This design was run with a modified .lib file in place of the original IHP SG13G2 PDK's. Gate delays, capacitances and power were changed (see the excerpt below), so these are not the results of the original IHP SG13G2. The PDK's .lef, .gds and wire RC files are unchanged.

### src/rtl/byte_striping_pkg.sv
// Shared helpers for the N-lane byte striper: FSM encoding, log2 helper
// and the lane-count legality check.
package byte_striping_pkg;

  typedef enum logic {
    IDLE = 1'b0,
    FILL = 1'b1
  } state_e;

  // Ceiling log2, usable in constant expressions.
  function automatic int unsigned clog2_f(input int unsigned v);
    int unsigned r;
    r = 0;
    for (int i = 0; i < 32; i++) begin
      if ((32'd1 << i) < v) r = 32'(i + 1);
    end
    return r;
  endfunction

  // Legal lane counts are non-zero powers of two not exceeding max_lanes.
  function automatic logic lanes_legal(input logic [31:0] req, input int unsigned max_lanes);
    return (req != 32'd0) && ((req & (req - 32'd1)) == 32'd0) && (req <= 32'(max_lanes));
  endfunction

endpackage

### src/rtl/byte_striping_nlane_if.sv
// Word-in / lanes-out bundle of the striper.
//   valid_in, data_in, flush, active_lanes : source -> striper
//   lane_out, valid_out, cfg_err           : striper -> lane encoders
interface byte_striping_nlane_if #(
  parameter int unsigned DATA_W = 32,
  parameter int unsigned LANES  = 4
);
  localparam int unsigned CNT_W = byte_striping_pkg::clog2_f(LANES) + 1;

  logic                    valid_in;
  logic [DATA_W-1:0]       data_in;
  logic                    flush;
  logic [CNT_W-1:0]        active_lanes;
  logic [LANES*DATA_W-1:0] lane_out;
  logic [LANES-1:0]        valid_out;
  logic                    cfg_err;

  modport master (
    output valid_in, data_in, flush, active_lanes,
    input  lane_out, valid_out, cfg_err
  );

  modport slave (
    input  valid_in, data_in, flush, active_lanes,
    output lane_out, valid_out, cfg_err
  );
endinterface

### src/rtl/byte_striping_nlane_lane_stage_buf.sv
// Staging registers for one lane group.
//   clk, reset         : clock, synchronous active-high reset
//   we, wr_ptr, wr_data: write port into slot wr_ptr
//   rd_cnt, rd_data    : parallel read of slots < rd_cnt, higher slots zeroed;
//                        a word being written this cycle is forwarded.
module lane_stage_buf #(
  parameter int unsigned DATA_W = 32,
  parameter int unsigned LANES  = 4,
  parameter int unsigned PTR_W  = 2,
  parameter int unsigned CNT_W  = 3
) (
  input  logic                    clk,
  input  logic                    reset,
  input  logic                    we,
  input  logic [PTR_W-1:0]        wr_ptr,
  input  logic [DATA_W-1:0]       wr_data,
  input  logic [CNT_W-1:0]        rd_cnt,
  output logic [LANES*DATA_W-1:0] rd_data
);

  logic [DATA_W-1:0] stage_q [LANES];
  logic [DATA_W-1:0] stage_d [LANES];

  // Write port.
  always_comb begin
    for (int i = 0; i < LANES; i++) stage_d[i] = stage_q[i];
    if (we) stage_d[wr_ptr] = wr_data;
  end

  always_ff @(posedge clk) begin
    if (reset) begin
      for (int i = 0; i < LANES; i++) stage_q[i] <= '0;
    end else begin
      for (int i = 0; i < LANES; i++) stage_q[i] <= stage_d[i];
    end
  end

  // Masked read with forwarding so the completing word lands in its slot.
  always_comb begin
    rd_data = '0;
    for (int i = 0; i < LANES; i++) begin
      if (CNT_W'(i) < rd_cnt) begin
        rd_data[i*DATA_W +: DATA_W] = (we && (PTR_W'(i) == wr_ptr)) ? wr_data : stage_q[i];
      end
    end
  end

endmodule

### src/rtl/byte_striping_nlane.sv
// Round-robin word striper across a runtime-selectable number of lanes.
//   clk, reset : clock, synchronous active-high reset
//   bus        : valid_in/data_in/flush/active_lanes in,
//                lane_out/valid_out/cfg_err out (all registered)
module byte_striping_nlane
  import byte_striping_pkg::*;
#(
  parameter int unsigned DATA_W = 32,
  parameter int unsigned LANES  = 4
) (
  input  logic                  clk,
  input  logic                  reset,
  byte_striping_nlane_if.slave  bus
);

  localparam int unsigned PTR_W = clog2_f(LANES);
  localparam int unsigned CNT_W = clog2_f(LANES) + 1;

  state_e                  state_q, state_d;
  logic [PTR_W-1:0]        ptr_q, ptr_d;
  logic [CNT_W-1:0]        cur_lanes_q, cur_lanes_d;
  logic [LANES*DATA_W-1:0] lane_out_q, lane_out_d;
  logic [LANES-1:0]        valid_out_q, valid_out_d;
  logic                    cfg_err_q, cfg_err_d;

  logic [CNT_W-1:0]        eff_lanes;
  logic [CNT_W-1:0]        emit_cnt;
  logic                    accept;
  logic                    complete;
  logic                    emit;
  logic [LANES*DATA_W-1:0] emit_data;

  lane_stage_buf #(
    .DATA_W (DATA_W),
    .LANES  (LANES),
    .PTR_W  (PTR_W),
    .CNT_W  (CNT_W)
  ) u_stage (
    .clk     (clk),
    .reset   (reset),
    .we      (accept),
    .wr_ptr  (ptr_q),
    .wr_data (bus.data_in),
    .rd_cnt  (emit_cnt),
    .rd_data (emit_data)
  );

  // Lane-count sampling, group completion/flush decode and pointer update.
  // In IDLE the freshly sampled count already governs a word accepted to lane 0.
  always_comb begin
    cur_lanes_d = cur_lanes_q;
    cfg_err_d   = 1'b0;
    eff_lanes   = cur_lanes_q;
    accept      = bus.valid_in;
    if (state_q == IDLE) begin
      if (lanes_legal(32'(bus.active_lanes), LANES)) begin
        eff_lanes   = bus.active_lanes;
        cur_lanes_d = bus.active_lanes;
      end else begin
        cfg_err_d = 1'b1;
      end
    end
    complete = accept && (CNT_W'(ptr_q) == (eff_lanes - CNT_W'(1)));
    emit     = complete || (bus.flush && ((state_q == FILL) || accept));
    emit_cnt = complete ? eff_lanes : (CNT_W'(ptr_q) + CNT_W'(accept));
    if (emit)        ptr_d = '0;
    else if (accept) ptr_d = ptr_q + PTR_W'(1);
    else             ptr_d = ptr_q;
    state_d = (ptr_d == '0) ? IDLE : FILL;
  end

  // Output staging: lanes hold between emits, valid is a one-cycle pulse.
  always_comb begin
    lane_out_d  = lane_out_q;
    valid_out_d = '0;
    if (emit) begin
      lane_out_d = emit_data;
      for (int i = 0; i < LANES; i++) valid_out_d[i] = (CNT_W'(i) < emit_cnt);
    end
  end

  always_ff @(posedge clk) begin
    if (reset) begin
      state_q     <= IDLE;
      ptr_q       <= '0;
      cur_lanes_q <= CNT_W'(LANES);
      lane_out_q  <= '0;
      valid_out_q <= '0;
      cfg_err_q   <= 1'b0;
    end else begin
      state_q     <= state_d;
      ptr_q       <= ptr_d;
      cur_lanes_q <= cur_lanes_d;
      lane_out_q  <= lane_out_d;
      valid_out_q <= valid_out_d;
      cfg_err_q   <= cfg_err_d;
    end
  end

  assign bus.lane_out  = lane_out_q;
  assign bus.valid_out = valid_out_q;
  assign bus.cfg_err   = cfg_err_q;

endmodule

### src/flat_wrapper.sv
// flat-port wrapper written by rule: the top's interface ports become plain ports
module byte_striping_nlane_flat import byte_striping_pkg::*;
#(
  parameter int unsigned DATA_W = 32,
  parameter int unsigned LANES  = 4
)
  (clk, reset, bus_valid_in, bus_data_in, bus_flush, bus_active_lanes, bus_lane_out, bus_valid_out, bus_cfg_err);
  byte_striping_nlane_if #(.DATA_W(DATA_W), .LANES(LANES)) bus_i ();
  input  logic clk;
  input  logic reset;
  input wire logic [$bits(bus_i.valid_in)-1:0] bus_valid_in;
  input wire logic [$bits(bus_i.data_in)-1:0] bus_data_in;
  input wire logic [$bits(bus_i.flush)-1:0] bus_flush;
  input wire logic [$bits(bus_i.active_lanes)-1:0] bus_active_lanes;
  output wire logic [$bits(bus_i.lane_out)-1:0] bus_lane_out;
  output wire logic [$bits(bus_i.valid_out)-1:0] bus_valid_out;
  output wire logic [$bits(bus_i.cfg_err)-1:0] bus_cfg_err;
  assign bus_i.valid_in = bus_valid_in;
  assign bus_i.data_in = bus_data_in;
  assign bus_i.flush = bus_flush;
  assign bus_i.active_lanes = bus_active_lanes;
  assign bus_lane_out = bus_i.lane_out;
  assign bus_valid_out = bus_i.valid_out;
  assign bus_cfg_err = bus_i.cfg_err;
  byte_striping_nlane #(.DATA_W(DATA_W), .LANES(LANES)) u_core (.clk(clk), .reset(reset), .bus(bus_i));
endmodule
### config.mk
export PLATFORM = ihp-sg13g2
export DESIGN_NAME = byte_striping_nlane_flat
export DESIGN_NICKNAME = d
export VERILOG_FILES = /design/src/rtl/byte_striping_pkg.sv /design/src/rtl/byte_striping_nlane_if.sv /design/src/rtl/byte_striping_nlane_lane_stage_buf.sv /design/src/rtl/byte_striping_nlane.sv /design/src/flat_wrapper.sv
export SDC_FILE = /design/constraint.sdc
export NUM_CORES = 1
export LEC_CHECK = 0
export ABC_AREA = 1
export BUFFER_PORTS_ARGS = -buffer_cell sg13g2_buf_4
export CAP_MARGIN = 25
export CORE_ASPECT_RATIO = 0.5
export CORE_MARGIN = 20
export CORE_UTILIZATION = 40
export DETAILED_ROUTE_END_ITERATION = 10
export GPL_TIMING_DRIVEN = 0
export HOLD_SLACK_MARGIN = 0.1
export LIB_FILES = /design/modified/sg13g2_stdcell_typ_1p20V_25C.lib
export MAX_ROUTING_LAYER = Metal4
export PLACE_DENSITY = 0.6
export SLEW_MARGIN = 30
export SYNTH_ARGS = -nofsm -noshare
export SYNTH_HDL_FRONTEND = slang
export SYNTH_SLANG_ARGS = --single-unit
### constraint.sdc
create_clock -name clk -period 4.42 [get_ports clk]
set_clock_uncertainty 0.1 [all_clocks]
set_input_delay 0.663 -clock clk [delete_from_list [all_inputs] [get_ports clk]]
set_output_delay 0.663 -clock clk [all_outputs]
set_load 0.05 [all_outputs]
### ihp-sg13g2_excerpts/config.mk
# Some lines of ihp-sg13g2/config.mk
# A value set with ?= is a default, which the design's own settings replace.
export DONT_USE_CELLS += \
sg13g2_lgcp_1 \
sg13g2_sighold \
sg13g2_slgcp_1 \
sg13g2_dfrbp_2
export IO_PLACER_V ?= Metal2
export IO_PLACER_H ?= Metal3
export MIN_ROUTING_LAYER    ?= Metal2
export MAX_ROUTING_LAYER    ?= Metal5
### ihp-sg13g2_excerpts/tech.lef
# Some lines of ihp-sg13g2/lef/sg13g2_tech.lef
LAYER Metal2
  TYPE ROUTING ;
  DIRECTION VERTICAL ;
  PITCH 0.48 ;
  WIDTH 0.20 ;
END Metal2
LAYER Metal3
  TYPE ROUTING ;
  DIRECTION HORIZONTAL ;
  PITCH 0.42 ;
  WIDTH 0.20 ;
END Metal3
LAYER Metal4
  TYPE ROUTING ;
  DIRECTION VERTICAL ;
  PITCH 0.48 ;
  WIDTH 0.20 ;
END Metal4
LAYER Metal5
  TYPE ROUTING ;
  DIRECTION HORIZONTAL ;
  PITCH 0.42 ;
  WIDTH 0.20 ;
END Metal5
# Some lines of ihp-sg13g2/lef/sg13g2_stdcell.lef
SITE CoreSite
  CLASS CORE ;
  SIZE 0.48 BY 3.78 ;
END CoreSite
### ihp-sg13g2_excerpts/setRC.tcl
# Some lines of ihp-sg13g2/setRC.tcl
# kohm/um and pF/um, for estimates until the routed wires are extracted.
set_layer_rc -layer Metal2 -resistance 2.53519E-03 -capacitance 1.69121E-04
set_layer_rc -layer Metal3 -resistance 1.54329E-03 -capacitance 1.82832E-04
set_layer_rc -layer Metal4 -resistance 6.31424E-04 -capacitance 1.66454E-04
set_layer_rc -layer Metal5 -resistance 6.84051E-04 -capacitance 8.57431E-05
set_wire_rc -signal -resistance 2.07259E-03 -capacitance 1.73072E-04
set_wire_rc -clock -resistance 2.48603E-03 -capacitance 1.44812E-04
### ihp-sg13g2_excerpts/modified/cells.lib
/* Modified .lib (not the original IHP SG13G2 values) */
/* Excerpt of the modified library that the flow read. It holds, for a selection of cell families,
   the type with the most instances after synthesis (run 1). It also covers part of the worst setup
   path after synthesis (run 1). Some of that path's arcs have their delay table, with only the
   index points near the path's slews and loads. Where several tables fit an arc's edges, the
   slowest sets its delay; tables that set no delay on this path are left out. The other tables are
   samples, cut to their first index points. Other cells, attributes and tables are omitted. */
/* /design/modified/sg13g2_stdcell_typ_1p20V_25C.lib (modified) */
library (sg13g2_stdcell_typ_1p20V_25C) {
  delay_model : table_lookup;
  capacitive_load_unit (1,pf);
  leakage_power_unit : "1pW";
  time_unit : "1ns";
  voltage_unit : "1V";
  nom_voltage : 1.2;
  power_lut_template (POWER_7x7ds1) {
    variable_1 : input_transition_time;
    variable_2 : total_output_net_capacitance;
  }
  lu_table_template (TIMING_DELAY_7x7ds1) {
    variable_1 : input_net_transition;
    variable_2 : total_output_net_capacitance;
  }
  power_lut_template (passive_POWER_7x1ds1) {
    variable_1 : input_transition_time;
  }
  cell (sg13g2_a21oi_1) {
    area : 9.072;
    cell_leakage_power : 68.6862;
    pin (Y) {
      direction : "output";
      function : "!((A1*A2)+B1)";
      internal_power () {
        related_pin : "B1";
        rise_power (POWER_7x7ds1) {
          index_1 ("0.0186, 0.0966, 0.174");
          index_2 ("0.001, 0.0234, 0.039");
          values ( \
            "0.00207249, 0.002486, 0.00244785", \
            "0.00201756, 0.00225601, 0.0023004", \
            "0.00215988, 0.00218527, 0.00224026" \
          );
        }
      }
    }
    pin (A1) {
      direction : "input";
      capacitance : 0.00277281;
    }
    pin (A2) {
      direction : "input";
      capacitance : 0.00280553;
    }
    pin (B1) {
      direction : "input";
      capacitance : 0.00264803;
    }
  }
  cell (sg13g2_a21oi_2) {
    area : 14.5152;
    pin (Y) {
      direction : "output";
      function : "!((A1*A2)+B1)";
      timing () {
        related_pin : "A1";
        timing_sense : negative_unate;
        timing_type : combinational;
        cell_rise (TIMING_DELAY_7x7ds1) {
          index_1 ("0.0186, 0.0966, 0.174, 0.3294");
          index_2 ("0.001, 0.0468");
          values ( \
            "0.0508001, 0.212439", \
            "0.0800845, 0.250963", \
            "0.0954851, 0.283245", \
            "0.113275, 0.339988" \
          );
        }
      }
    }
    pin (A1) {
      direction : "input";
      capacitance : 0.005348;
    }
    pin (A2) {
      direction : "input";
      capacitance : 0.00559386;
    }
    pin (B1) {
      direction : "input";
      capacitance : 0.0051889;
    }
  }
  cell (sg13g2_and3_1) {
    area : 12.7008;
    cell_leakage_power : 74.7976;
    pin (X) {
      direction : "output";
      function : "(A*B*C)";
      timing () {
        related_pin : "A";
        timing_sense : positive_unate;
        timing_type : combinational;
        cell_rise (TIMING_DELAY_7x7ds1) {
          index_1 ("0.0186, 0.0966, 0.174");
          index_2 ("0.001, 0.0234, 0.039");
          values ( \
            "0.0925974, 0.170473, 0.215755", \
            "0.125351, 0.203753, 0.249331", \
            "0.149194, 0.229177, 0.274778" \
          );
        }
      }
    }
    pin (A) {
      direction : "input";
      capacitance : 0.00352465;
    }
    pin (B) {
      direction : "input";
      capacitance : 0.00349503;
    }
    pin (C) {
      direction : "input";
      capacitance : 0.00350625;
    }
  }
  cell (sg13g2_buf_1) {
    area : 7.2576;
    cell_leakage_power : 69.4997;
    pin (X) {
      direction : "output";
      function : "A";
    }
    pin (A) {
      direction : "input";
      capacitance : 0.00235393;
    }
  }
  cell (sg13g2_buf_4) {
    area : 14.5152;
    pin (X) {
      direction : "output";
      function : "A";
      timing () {
        related_pin : "A";
        timing_sense : positive_unate;
        timing_type : combinational;
        cell_fall (TIMING_DELAY_7x7ds1) {
          index_1 ("0.0966, 0.174, 0.3294");
          index_2 ("0.001, 0.0936, 0.156");
          values ( \
            "0.159752, 0.264088, 0.321", \
            "0.19924, 0.306914, 0.363774", \
            "0.25543, 0.370854, 0.427912" \
          );
        }
      }
    }
    pin (A) {
      direction : "input";
      capacitance : 0.00385024;
    }
  }
  cell (sg13g2_dfrbpq_1) {
    area : 48.9888;
    cell_leakage_power : 393.097;
    pin (Q) {
      direction : "output";
      function : "IQ";
      timing () {
        related_pin : "CLK";
        timing_sense : non_unate;
        timing_type : rising_edge;
        cell_rise (TIMING_DELAY_7x7ds1) {
          index_1 ("0.0186, 0.0966");
          index_2 ("0.001, 0.0234, 0.039");
          values ( \
            "0.192264, 0.272514, 0.325793", \
            "0.238476, 0.319433, 0.372855" \
          );
        }
      }
    }
    pin (CLK) {
      direction : "input";
      capacitance : 0.00351749;
      internal_power () {
        rise_power (passive_POWER_7x1ds1) {
          index_1 ("0.0186, 0.0966");
          values ( \
            "0.00773276, 0.00746235" \
          );
        }
      }
    }
    pin (D) {
      direction : "input";
      capacitance : 0.00180292;
    }
    pin (RESET_B) {
      direction : "input";
      capacitance : 0.00646006;
    }
    ff (IQ,IQN) {
      clear : "RESET_B'";
      clocked_on : "CLK";
      next_state : "D";
    }
  }
  cell (sg13g2_inv_1) {
    area : 5.4432;
    cell_leakage_power : 42.2121;
    pin (Y) {
      direction : "output";
      function : "!(A)";
      internal_power () {
        related_pin : "A";
        rise_power (POWER_7x7ds1) {
          index_1 ("0.0186, 0.0966");
          index_2 ("0.001, 0.0234, 0.039");
          values ( \
            "0.00116914, 0.00150345, 0.00149885", \
            "0.0011688, 0.00131735, 0.00137638" \
          );
        }
      }
    }
    pin (A) {
      direction : "input";
      capacitance : 0.00278143;
    }
  }
  cell (sg13g2_inv_4) {
    area : 10.8864;
    pin (Y) {
      direction : "output";
      function : "!(A)";
      timing () {
        related_pin : "A";
        timing_sense : negative_unate;
        timing_type : combinational;
        cell_rise (TIMING_DELAY_7x7ds1) {
          index_1 ("0.0186, 0.0966");
          index_2 ("0.001, 0.0936, 0.156");
          values ( \
            "0.0192165, 0.097071, 0.146988", \
            "0.0357259, 0.145848, 0.197696" \
          );
        }
      }
    }
    pin (A) {
      direction : "input";
      capacitance : 0.0108845;
    }
  }
  cell (sg13g2_mux2_1) {
    area : 18.144;
    cell_leakage_power : 135.486;
    pin (X) {
      direction : "output";
      function : "(!S*A0)+(S*A1)";
      timing () {
        related_pin : "A0";
        timing_sense : positive_unate;
        timing_type : combinational;
        cell_rise (TIMING_DELAY_7x7ds1) {
          index_1 ("0.0186, 0.0966, 0.174");
          index_2 ("0.001, 0.0234");
          values ( \
            "0.0886492, 0.167891", \
            "0.128499, 0.208114", \
            "0.155616, 0.236233" \
          );
        }
      }
    }
    pin (A0) {
      direction : "input";
      capacitance : 0.00311422;
    }
    pin (A1) {
      direction : "input";
      capacitance : 0.00323076;
    }
    pin (S) {
      direction : "input";
      capacitance : 0.00565635;
    }
  }
  cell (sg13g2_nand2_1) {
    area : 7.2576;
    cell_leakage_power : 34.1232;
    pin (Y) {
      direction : "output";
      function : "!(A*B)";
    }
    pin (A) {
      direction : "input";
      capacitance : 0.00277049;
    }
    pin (B) {
      direction : "input";
      capacitance : 0.002859;
    }
  }
  cell (sg13g2_nand3_1) {
    area : 9.072;
    pin (Y) {
      direction : "output";
      function : "!(A*B*C)";
      timing () {
        related_pin : "A";
        timing_sense : negative_unate;
        timing_type : combinational;
        cell_fall (TIMING_DELAY_7x7ds1) {
          index_1 ("0.0186, 0.0966, 0.174");
          index_2 ("0.001, 0.0234");
          values ( \
            "0.0672123, 0.275772", \
            "0.106214, 0.332134", \
            "0.131019, 0.386063" \
          );
        }
      }
    }
    pin (A) {
      direction : "input";
      capacitance : 0.00276458;
    }
    pin (B) {
      direction : "input";
      capacitance : 0.00288911;
    }
    pin (C) {
      direction : "input";
      capacitance : 0.00286;
    }
  }
  cell (sg13g2_nor2_1) {
    area : 7.2576;
    cell_leakage_power : 39.8033;
    pin (Y) {
      direction : "output";
      function : "!(A+B)";
      timing () {
        related_pin : "A";
        timing_sense : negative_unate;
        timing_type : combinational;
        cell_rise (TIMING_DELAY_7x7ds1) {
          index_1 ("0.0186, 0.0966");
          index_2 ("0.001, 0.0234, 0.039");
          values ( \
            "0.070892, 0.29223, 0.443956", \
            "0.110882, 0.344828, 0.497064" \
          );
        }
      }
    }
    pin (A) {
      direction : "input";
      capacitance : 0.00380085;
    }
    pin (B) {
      direction : "input";
      capacitance : 0.00364882;
    }
  }
  cell (sg13g2_o21ai_1) {
    area : 9.072;
    cell_leakage_power : 48.1232;
    pin (Y) {
      direction : "output";
      function : "!((A1+A2)*B1)";
      timing () {
        related_pin : "B1";
        timing_sense : negative_unate;
        timing_type : combinational;
        when : "(!A1 * A2)";
        cell_rise (TIMING_DELAY_7x7ds1) {
          index_1 ("0.0186, 0.0966, 0.174");
          index_2 ("0.001, 0.0234, 0.039");
          values ( \
            "0.0306672, 0.12152, 0.182697", \
            "0.0584906, 0.17229, 0.234797", \
            "0.0731394, 0.214636, 0.282264" \
          );
        }
      }
    }
    pin (A1) {
      direction : "input";
      capacitance : 0.0032704;
    }
    pin (A2) {
      direction : "input";
      capacitance : 0.00324038;
    }
    pin (B1) {
      direction : "input";
      capacitance : 0.00311334;
    }
  }
  cell (sg13g2_tiehi) {
    area : 7.2576;
    cell_leakage_power : 30.775;
    pin (L_HI) {
      direction : "output";
      function : "1";
    }
  }
  cell (sg13g2_xnor2_1) {
    area : 14.5152;
    cell_leakage_power : 95.4358;
    pin (Y) {
      direction : "output";
      function : "!(A^B)";
      timing () {
        related_pin : "A";
        timing_sense : non_unate;
        timing_type : combinational;
        cell_rise (TIMING_DELAY_7x7ds1) {
          index_1 ("0.0186, 0.0966, 0.174");
          index_2 ("0.001, 0.0234");
          values ( \
            "0.0859458, 0.294536", \
            "0.129462, 0.345361", \
            "0.156495, 0.38926" \
          );
        }
      }
    }
    pin (A) {
      direction : "input";
      capacitance : 0.0062964;
    }
    pin (B) {
      direction : "input";
      capacitance : 0.00569891;
    }
  }
}
(results with the modified .lib)
-- The excerpt's cells in the synthesized netlist (run 1)
- instances and area (cell ; number ; total area (um2)):
    a21oi_1 ; 306 ; 2776.0
    dfrbpq_1 ; 235 ; 11512.4
    inv_1 ; 184 ; 1001.5
    nand2_1 ; 138 ; 1001.5
    nand3_1 ; 105 ; 952.6
    buf_1 ; 79 ; 573.4
    nor2_1 ; 52 ; 377.4
    o21ai_1 ; 43 ; 390.1
    and3_1 ; 26 ; 330.2
    mux2_1 ; 19 ; 344.7
    buf_4 ; 13 ; 188.7
    a21oi_2 ; 12 ; 174.2
    xnor2_1 ; 1 ; 14.5
    inv_4 ; 1 ; 10.9
    tiehi ; 1 ; 7.3
    types not in the excerpt (13) ; 132 ; 1432.2
    all cells ; 1347 ; 21087.6

-- Cell delays on the worst setup path before layout (run 1)
Ideal clock, no wire load.
- kind: input -> register
- input arrival: 0.6630 ns
- arc by arc (cell ; timing arc ; edge in and out ; input slew (ns) ; output load (pF) ; cell delay (ns) ; output arrival (ns)):
    inv_4 ; A->Y ; fall->rise ; 0.0000 ; 0.0139 ; 0.0250 ; 0.6880
    nand3_1 ; B->Y ; rise->fall ; 0.0213 ; 0.0090 ; 0.1567 ; 0.8447
    a21oi_2 ; A1->Y ; fall->rise ; 0.1501 ; 0.0147 ; 0.1452 ; 0.9899
    nand2_2 ; A->Y ; rise->fall ; 0.1070 ; 0.0145 ; 0.1331 ; 1.1230
    a21oi_2 ; A1->Y ; fall->rise ; 0.1050 ; 0.0124 ; 0.1247 ; 1.2478
    nand2_2 ; A->Y ; rise->fall ; 0.1074 ; 0.0055 ; 0.0958 ; 1.3436
    nand2_1 ; A->Y ; fall->rise ; 0.0736 ; 0.0028 ; 0.0669 ; 1.4105
    a21oi_1 ; A1->Y ; rise->fall ; 0.0622 ; 0.0030 ; 0.0773 ; 1.4878
    o21ai_1 ; B1->Y ; fall->rise ; 0.0547 ; 0.0040 ; 0.0572 ; 1.5450
    buf_4 ; A->X ; rise->rise ; 0.0956 ; 0.0320 ; 0.2204 ; 1.7654
    nand3_1 ; A->Y ; rise->fall ; 0.0816 ; 0.0064 ; 0.1520 ; 1.9175
    buf_4 ; A->X ; fall->fall ; 0.1332 ; 0.0355 ; 0.2178 ; 2.1353
    buf_8 ; A->X ; fall->fall ; 0.0720 ; 0.0536 ; 0.1716 ; 2.3069
    a21oi_2 ; A1->Y ; fall->rise ; 0.0591 ; 0.0018 ; 0.0689 ; 2.3757
- data arrival time: 2.3757 ns
- data required time: 4.1643 ns
- setup slack: 1.7886 ns

(results with the modified .lib)
==> out/qor.yml, run 1 <==
status:
  status: "complete, no violations"
route:
  vias_per_cell: 5.496
  routed_wl_um: 56500
  ant_nets: 0
  initialDrtViolationCount: 482
  drc: 0
  wl_per_cell_um: 29.64
  vias: 10480
  first_pass_iters: 5
pwr:
  leakagePower_nw: 904.4
  p_per_area_mw_per_mm2: 166.7
  peakVddDrop_mv: 5.012
sta:
  tightest_slew_ns: 0.7082
  fin_crit_ns: 3.977
  rsz0062_at_grt: "no"
  max_slew_margin: 0.7176
  max_freq_mhz: 251.5
  final.period_utilization: 0.8997
  finalSetupViolCount: 0
  fin_setup_tns_ns: 0
  finalHoldViolCount: 0
  slew_violations: 0
  drv_fanout: 0
worst_setup_path:
  max_stage_delay_ns: 0.57
  slowest_stage: "buf_1"
  endpoint_kind: "register"
  startpoint: "u_core.ptr_q[1]"
  reg2regPathDepth: 14
  crit_end: "u_core.bus.lane_out[114]"
  crit_family: "buffers and inverters"
  reg2reg_from: "u_core.ptr_q[1]"
  arrival_ns: 4.17
  reg2reg_to: "u_core.bus.lane_out[114]"
  crit_path_frequent_cell: "buf_1"
  crit_type: "reg2reg"
  crit_buf_inv: 8
  cp_cell_sequence: "buf_2 -> inv_1 -> buf_1 -> nand2_2 -> nand2_1 -> a21oi_1 -> o21ai_1 -> buf_4 -> buf_8 -> buf_1 -> buf_4 -> buf_1 -> nand3_1 -> a21oi_1"
  critical_path_depth: 14
  critPathLaunchType: "register"
  cp.required_ns: 4.61
  r2r_slack_ns: 0.44
  cp_max_fo: 8
placement:
  place_inst: 1863
  routabilityCongestion: 0.5794
  dp_hpwl_um: 46130
  port_buffers: 170
worst_hold_path:
  min-delay-path-class: "reg2reg"
floorplan:
  taps: 0
  core.rowCount: 42
  ios: 172
  initial_core_util: 0.4094
  die_area_mm2: 0.07380
  die_h_um: 202.4
  fp.coreArea_mm2: 0.05151
  die_x_um: 364.7
logic_synthesis:
  avgSynthCellArea_um2: 15.66
  syn_area_mm2: 0.02109
  synth_cell_type_count: 28
  synthTopCellsByArea: "dfrbpq_1 55%, a21oi_1 13%, inv_1 4.7%"
  synth_seq_cells: 235
  ys_seq_area_frac: 0.5459
  yosysWarnings: 1
  yosysTopAreaCellShare: 0.5459
  yosysTopAreaCell: "dfrbpq_1"
  syn_inst: 1347
cts:
  cts.path.max_buffers: 3
  cts_hold_buffers: 0
  numCtsBuffers: 39
  root_buffer: "buf_16"
  cts_tree: "built"
  cts_sinks: 235
  ctsResizeCount: 0
  cts_max_level: 3
  clkSlewWorstSetupHoldPaths_ns: 0.05
  insertion_delay_ns: 0.46
  postCtsSetupRepairBufs: 0
cells_and_area:
  final_util: 0.5431
  drive_gt1_frac: 0.1417
  nNetsFinal: 1944
  area_delta_synth_final_pct: 32.68
  nFillCells: 2928
  diodes: 0
  fin_cells: 1906
grt:
  grt_pass1_wl_um: 82550
  grt_pass1_vias: 10980
  grt_max_degree: 11
  antenna_found_initial: 0
  gr-usage-all-layers: 0.1346
  grt_overflow: 0
run:
  cap_violations: 0
## per-layer routing
layer	vias to the layer above	GRT usage	part of all wire	wire [um]
Metal4	0	0.0006866	0.026	1474
Metal1	5525	-	-	-
Metal2	4734	0.2264	0.51	28860
Metal5	-	-	0	0
Metal3	217	0.1681	0.46	26160
## worst min-delay path: stages (launching register included)
cell      delay, ns
dfrbpq_1       0.21
inv_1          0.05
a21oi_1        0.07
## kinds of logic (layout without fill, tap and decap cells)
group                  after synthesis  in the layout  synth area share
AO/OA/AOI/OAI                      398            398            0.1779
XOR/XNOR                             1              1         0.0006883
buffers and inverters              304            629           0.09766
flip-flops                         235            235            0.5459
multiplexers                        19             19           0.01635
other                                1            235         0.0003442
AND/OR/NAND/NOR                    389            389            0.1612
## area by class of cell
cell class / count / area (um^2) / area share
multi-input cells: 807 / 7510 / 0.2684
inverters: 187 / 1027 / 0.03670
plain buffers: 117 / 1032 / 0.03690
clock buffers: 42 / 1905 / 0.06809
flip-flops and latches: 235 / 11510 / 0.4115
repair buffers: 283 / 3288 / 0.1175
tie cells: 235 / 1706 / 0.06096
## how the worst min path moves through the flow
stage / start / endpoint / slack, ns / cells after the start
2_1_floorplan: u_core.u_stage.stage_q[2][19] / u_core.u_stage.stage_q[2][19] / 0.23 / 2
6_report: u_core.u_stage.stage_q[2][23] / u_core.u_stage.stage_q[2][23] / 0.27 / 2
3_5_place_dp: u_core.u_stage.stage_q[2][23] / u_core.u_stage.stage_q[2][23] / 0.25 / 2
3_3_place_gp: u_core.u_stage.stage_q[2][23] / u_core.u_stage.stage_q[2][23] / 0.25 / 2
5_1_grt: u_core.u_stage.stage_q[2][23] / u_core.u_stage.stage_q[2][23] / 0.29 / 2
4_1_cts: u_core.u_stage.stage_q[2][23] / u_core.u_stage.stage_q[2][23] / 0.27 / 2
## cells in the mapped netlist
cell,instances
and2_1,24
xnor2_1,1
nor3_1,1
a21oi_1,306
nand3_1,105
inv_1,184
nand3b_1,27
a22oi_1,32
a21o_1,5
tiehi,1
inv_4,1
buf_1,79
nor4_1,1
nand2_1,138
and3_1,26
buf_8,3
mux2_1,19
dfrbpq_1,235
nand2_2,2
inv_2,2
nor2_2,2
a21oi_2,12
nand2b_1,10
o21ai_1,43
nor2_1,52
nor4_2,1
buf_4,13
buf_2,22
## metrics by stage
stage               cell area, um^2  total power, mW  setup WS [ns]  hold slack, ns
floorplan                     22790            2.429          1.789          0.2325
global placement              25250            2.605          1.169          0.2455
detailed placement            26070            2.646       -0.01710          0.2524
CTS                           27970            4.679         0.3984          0.2686
global route                  27980            4.811         0.1715          0.2928
finish                        27980            4.663         0.4432          0.2708
## where the power goes
| group | switching, mW | internal [mW] |
|---|---|---|
| logic | 0.356 | 0.159 |
| registers | 0.0264 | 2.08 |
| clock network | 0.744 | 1.29 |
| total | 1.13 | 3.54 |
## state kept, by name, indices dropped and copies added (netlist names)
name	cells
u_core.bus.lane_out	128
u_core.u_stage.stage_q	96
u_core.bus.valid_out	4
u_core.cur_lanes_q	3
u_core.ptr_q	2
u_core.bus.cfg_err	1
u_core.state_q	1
## placed cells by master (no fill, tap or decap), drive strengths merged
cell type	count
nor3	1
and2	24
dfrbpq	235
xnor2	1
and3	26
nand2	140
a21oi	318
mux2	19
nand3b	27
nor4	2
o21ai	43
nand2b	10
a21o	5
tiehi	235
nor2	54
inv	187
buf	442
nand3	105
a22oi	32
No activity file was read; power rests on OpenSTA's default activity.
==> run 2: changes to the inputs <==
--- a/config.mk
+++ b/config.mk
@@ -10,13 +10,13 @@
 export CAP_MARGIN = 25
 export CORE_ASPECT_RATIO = 0.5
 export CORE_MARGIN = 20
-export CORE_UTILIZATION = 40
+export CORE_UTILIZATION = 50
 export DETAILED_ROUTE_END_ITERATION = 10
 export GPL_TIMING_DRIVEN = 0
 export HOLD_SLACK_MARGIN = 0.1
 export LIB_FILES = /design/modified/sg13g2_stdcell_typ_1p20V_25C.lib
 export MAX_ROUTING_LAYER = Metal4
-export PLACE_DENSITY = 0.6
+export PLACE_DENSITY = 0.72
 export SLEW_MARGIN = 30
 export SYNTH_ARGS = -nofsm -noshare
 export SYNTH_HDL_FRONTEND = slang
(results with the modified .lib)
==> run 2 against run 1 <==
Effect of this change:
- combinational power is 0.8% higher
- flip-flop and latch count is the same
- fmax decreased by 0.15%
- wire length is 2.1% lower
- final area did not move
- register-to-register slack is essentially flat
- highest routed layer unchanged
==> out/qor.yml, run 2 (synthesis results as in run 1) <==
cts:
  numCtsBuffers: 39
  cts_tree: "built"
  postCtsSetupRepairBufs: 0
  insertion_delay_ns: 0.46
  ctsResizeCount: 0
  cts_sinks: 235
  clkSlewWorstSetupHoldPaths_ns: 0.04
  cts_max_level: 3
  cts_hold_buffers: 0
  root_buffer: "buf_16"
  cts.path.max_buffers: 3
floorplan:
  die_x_um: 330.4
  initial_core_util: 0.5201
  core.rowCount: 37
  fp.coreArea_mm2: 0.04055
  die_area_mm2: 0.06120
  taps: 0
  ios: 172
  die_h_um: 185.2
cells_and_area:
  drive_gt1_frac: 0.1417
  nNetsFinal: 1944
  area_delta_synth_final_pct: 32.68
  largest_reg_flops: 128
  nFillCells: 1959
  diodes: 0
  final_common_cell: "a21oi_1"
  most-common-layout-cells: "306 x a21oi_1, 235 x dfrbpq_1, 235 x tiehi"
pwr:
  sw_frac_of_total: 0.2409
  pwr-share-clk: 0.436
  comb_power_share: 0.111
  power_mw: 4.659
  p_per_area_mw_per_mm2: 166.5
  p_switching_mw: 1.122
  peakVddDrop_mv: 5.523
  leakagePower_nw: 552.0
  p_int_mw: 3.536
  seqPwrFrac: 0.453
worst_hold_path:
  min_to: "u_core.u_stage.stage_q[2][24]"
  hp-start: "u_core.u_stage.stage_q[2][24]"
  worst_hold_path.num_cells: 2
  min-delay-path-class: "reg2reg"
route:
  initialDrtViolationCount: 568
  drc: 0
  vias_per_cell: 5.597
  routed_wl_um: 55330
  ant_nets: 0
  vias: 10670
  wl_per_cell_um: 29.03
  first_pass_iters: 5
worst_setup_path:
  reg2regPathDepth: 14
  critPathLaunchType: "primary input"
  reg2reg_from: "u_core.ptr_q[1]"
  cp_max_fo: 8
  cp.required_ns: 4.61
  crit_type: "in2reg"
  r2r_slack_ns: 0.45
  reg2reg_to: "u_core.bus.lane_out[117]"
  endpoint_kind: "register"
  arrival_ns: 4.17
sta:
  slew_violations: 0
  rsz0062_at_grt: "no"
  finalSetupViolCount: 0
  finalHoldViolCount: 0
  final.period_utilization: 0.9011
  max_freq_mhz: 251.1
  max_slew_margin: 0.6870
  fin_crit_ns: 3.983
  tightest_slew_ns: 0.7849
  fin_setup_tns_ns: 0
  drv_fanout: 0
placement:
  dp_hpwl_um: 44530
  routabilityCongestion: 0.6038
  port_buffers: 170
grt:
  grt_max_degree: 11
  grt_overflow: 0
  antenna_found_initial: 0
  grt_pass1_wl_um: 82430
  grt_pass1_vias: 11150
  gr-usage-all-layers: 0.1628
status:
  status: "complete, no violations"
run:
  cap_violations: 0
## run 2: layout make-up
| type | count | area, um^2 | area share |
|---|---|---|---|
| Buffer | 117 | 1032 | 0.03690 |
| Clock buffer | 42 | 1905 | 0.06809 |
| Inverter | 187 | 1027 | 0.03670 |
| Multi-Input combinational cell | 807 | 7510 | 0.2684 |
| Sequential cell | 235 | 11510 | 0.4115 |
| Tie cell | 235 | 1706 | 0.06096 |
| Timing Repair Buffer | 283 | 3288 | 0.1175 |
## run 2: critical path: stages
cell     delay (ns)
buf_4          0.11
inv_4          0.04
nand3_1        0.20
a21oi_2        0.18
nand2_2        0.17
a21oi_2        0.16
nand2_2        0.11
nand2_1        0.09
a21oi_1        0.09
o21ai_1        0.07
buf_4          0.30
buf_8          0.21
buf_1          0.58
buf_4          0.43
buf_1          0.38
nand3_1        0.23
a21oi_1        0.14
## run 2: through the flow
step | setup slack (ns) | area (um^2) | hold slack [ns] | instances | util
final | 0.4374 | 27980 | 0.2719 | 1906 | 0.6900
after global routing | 0.2262 | 27980 | 0.2916 | 1906 | 0.6900
after CTS | 0.5116 | 27970 | 0.2713 | 1904 | 0.6897
after detailed placement | 0.07907 | 26060 | 0.2566 | 1862 | 0.6427
after global placement | 1.162 | 25250 | 0.2508 | 1751 | 0.6228
after floorplan | 1.789 | 22790 | 0.2325 | 1581 | -
## run 2: routing by layer
metal / GRT usage / routed length, um
Metal3: 0.2034 / 26090
Metal2: 0.2721 / 27620
Metal5: - / 0
Metal4: 0.001703 / 1612
## run 2: worst max-delay path by stage
stage	startpoint	end	slack [ns]	depth (start not counted)
detailed placement	bus_active_lanes[1]	u_core.bus.lane_out[117]	0.08	17
floorplan	bus_active_lanes[1]	u_core.bus.lane_out[90]	1.79	14
finish	bus_active_lanes[1]	u_core.bus.lane_out[117]	0.44	17
global route	u_core.ptr_q[1]	u_core.bus.lane_out[119]	0.23	14
global placement	bus_valid_in	u_core.bus.lane_out[120]	1.16	7
CTS	u_core.ptr_q[1]	u_core.bus.lane_out[117]	0.51	14
## run 2: power by group through the flow
stage / clock, mW / sequential [mW] / combinational [mW]
6_report: 2.03 / 2.11 / 0.519
3_3_place_gp: 0 / 2.13 / 0.464
2_1_floorplan: 0 / 2.20 / 0.233
5_1_grt: 2.12 / 2.11 / 0.564
4_1_cts: 2.04 / 2.11 / 0.510
3_5_place_dp: 0 / 2.14 / 0.506
==> run 3: changes to the inputs <==
--- a/config.mk
+++ b/config.mk
@@ -7,7 +7,6 @@
 export LEC_CHECK = 0
 export ABC_AREA = 1
 export BUFFER_PORTS_ARGS = -buffer_cell sg13g2_buf_4
-export CAP_MARGIN = 25
 export CORE_ASPECT_RATIO = 0.5
 export CORE_MARGIN = 20
 export CORE_UTILIZATION = 50
@@ -16,7 +15,7 @@
 export HOLD_SLACK_MARGIN = 0.1
 export LIB_FILES = /design/modified/sg13g2_stdcell_typ_1p20V_25C.lib
 export MAX_ROUTING_LAYER = Metal4
-export PLACE_DENSITY = 0.72
+export PLACE_DENSITY = 0.75
 export SLEW_MARGIN = 30
 export SYNTH_ARGS = -nofsm -noshare
 export SYNTH_HDL_FRONTEND = slang
==> constraint.sdc (replaced) <==
create_clock -name clk -period 3.4 [get_ports clk]
set_clock_uncertainty 0.1 [all_clocks]
set_input_delay 0.51 -clock clk [delete_from_list [all_inputs] [get_ports clk]]
set_output_delay 0.51 -clock clk [all_outputs]
set_load 0.05 [all_outputs]
(results with the modified .lib)
==> run 3 against run 2 <==
Effect of this change:
- sequential power grew 30%
- critical path depth fell by 7
- via count grew 1.5%
- largest cell class unchanged
==> out/qor.yml, run 3 (synthesis results as in run 1) <==
cells_and_area:
  diodes: 0
  area_delta_synth_final_pct: 33.08
  most-common-layout-cells: "306 x a21oi_1, 235 x dfrbpq_1, 235 x tiehi"
  nFillCells: 1892
  drive_gt1_frac: 0.1497
  multi_input_area_mm2: 0.007521
  nNetsFinal: 1949
  largest_reg_flops: 128
  final_common_cell: "a21oi_1"
  seq_area_mm2: 0.01151
worst_setup_path:
  slowest_stage: "nor2_1"
  critPathLaunchType: "register"
  max_stage_delay_ns: 0.64
  cp_cell_sequence: "buf_2 -> inv_1 -> buf_2 -> nor2_1 -> buf_1 -> buf_1 -> nand2_1 -> a21oi_1 -> inv_1 -> a21oi_1"
  cp.required_ns: 3.59
  reg2reg_from: "u_core.ptr_q[1]"
  endpoint_kind: "register"
  reg2regPathDepth: 10
  r2r_slack_ns: 0.08
  reg2reg_to: "u_core.bus.lane_out[114]"
  cp_max_fo: 8
  arrival_ns: 3.50
  crit_type: "reg2reg"
floorplan:
  die_area_mm2: 0.06120
  initial_core_util: 0.5201
  die_x_um: 330.4
  ios: 172
  core.rowCount: 37
  fp.coreArea_mm2: 0.04055
  die_h_um: 185.2
  taps: 0
sta:
  tightest_slew_ns: 0.7027
  final.period_utilization: 0.9751
  finalHoldViolCount: 0
  drv_fanout: 0
  rsz0062_at_grt: "no"
  holdWs_ns: 0.2590
  fin_setup_tns_ns: 0
  max_slew_margin: 0.7198
  finalSetupViolCount: 0
  slew_violations: 0
  max_freq_mhz: 301.6
  fin_crit_ns: 3.315
placement:
  routabilityCongestion: 0.6054
  dp_hpwl_um: 43990
  port_buffers: 170
route:
  first_pass_iters: 7
  ant_nets: 0
  initialDrtViolationCount: 684
  routed_wl_um: 55630
  vias: 10830
  wl_per_cell_um: 29.11
  vias_per_cell: 5.667
  drc: 0
grt:
  grt_overflow: 0
  grtUsagemetal3: 0.1983
  antenna_found_initial: 0
  grt_pass1_vias: 11070
  grt.busiest_layer: "Metal2"
  grt_max_degree: 9
  gr-usage-all-layers: 0.1636
  grtUsagemetal4: 0.0002128
  grtUsagemetal2: 0.2825
  grt_pass1_wl_um: 82740
worst_hold_path:
  hp-start: "reset"
  min-delay-path-class: "in2reg"
  worst_hold_path.num_cells: 4
  min_to: "u_core.u_stage.stage_q[2][8]"
cts:
  cts_tree: "built"
  root_buffer: "buf_16"
  insertion_delay_ns: 0.46
  cts_max_level: 3
  cts_sinks: 235
  numCtsBuffers: 39
  cts.path.max_buffers: 3
  clkSlewWorstSetupHoldPaths_ns: 0.04
  cts_hold_buffers: 0
status:
  status: "complete, no violations"
pwr:
  peakVddDrop_mv: 6.674
  leakagePower_nw: 557.3
  power_mw: 6.071
  p_per_area_mw_per_mm2: 216.3
run:
  cap_violations: 0
==> run 3: cell count changes in the layout (fill, tap and decap cells not counted), sizes merged <==
| cell | previous run | this run |
|---|---|---|
| buf | 442 | 447 |
==> run 3: how the worst max path moves through the flow <==
stage	startpoint	end	slack [ns]
floorplan	bus_active_lanes[1]	u_core.bus.lane_out[90]	0.92
global placement	bus_active_lanes[1]	u_core.bus.lane_out[94]	0.38
detailed placement	bus_active_lanes[1]	u_core.bus.lane_out[117]	-0.74
CTS	u_core.state_q	u_core.bus.lane_out[94]	0.004
global route	u_core.state_q	u_core.bus.lane_out[86]	0.01
finish	u_core.ptr_q[1]	u_core.bus.lane_out[114]	0.08
==> run 3: where the power goes <==
| part | internal [mW] | total (mW) | switching, mW |
|---|---|---|---|
| combinational | 0.209 | 0.682 | 0.473 |
| sequential | 2.71 | 2.74 | 0.0341 |
| clock | 1.68 | 2.65 | 0.964 |
| total | 4.60 | 6.07 | 1.47 |
==> run 3: final cells by class <==
cell class,count,area share
Sequential cell,235,0.4102
Multi-Input combinational cell,807,0.2680
Timing Repair Buffer,288,0.1197
Clock buffer,42,0.06788
Tie cell,235,0.06077
Buffer,117,0.03685
Inverter,187,0.03659
==> run 3: layer usage <==
metal   vias up  routed length, um
Metal5        -                  0
Metal4        0               2024
Metal3      344              25400
Metal2     4956              28200
Metal1     5530                  -
==> run 3: critical path: cells and delay by family (launching register included) <==
kind / cells / cell delay (ns)
simple gates: 2 / 0.80
compound gates: 2 / 0.41
buf+inv: 6 / 1.61
flops: 1 / 0.22
==> run 3: repair_timing <==
action | in CTS | in global routing
pin swaps | 0 | 3
setup endpoints to repair | 89 | 79
setup buffers | 0 | 5
resized for setup | 6 | 12
==> run 3: through the flow <==
step | cells | util | setup WS, ns | area (um^2)
2_1_floorplan | 1581 | - | 0.9216 | 22790
3_3_place_gp | 1751 | 0.6228 | 0.3848 | 25250
3_5_place_dp | 1864 | 0.6431 | -0.7422 | 26070
4_1_cts | 1906 | 0.6903 | 0.003941 | 27990
5_1_grt | 1911 | 0.6921 | 0.01067 | 28070
6_report | 1911 | 0.6921 | 0.08456 | 28070
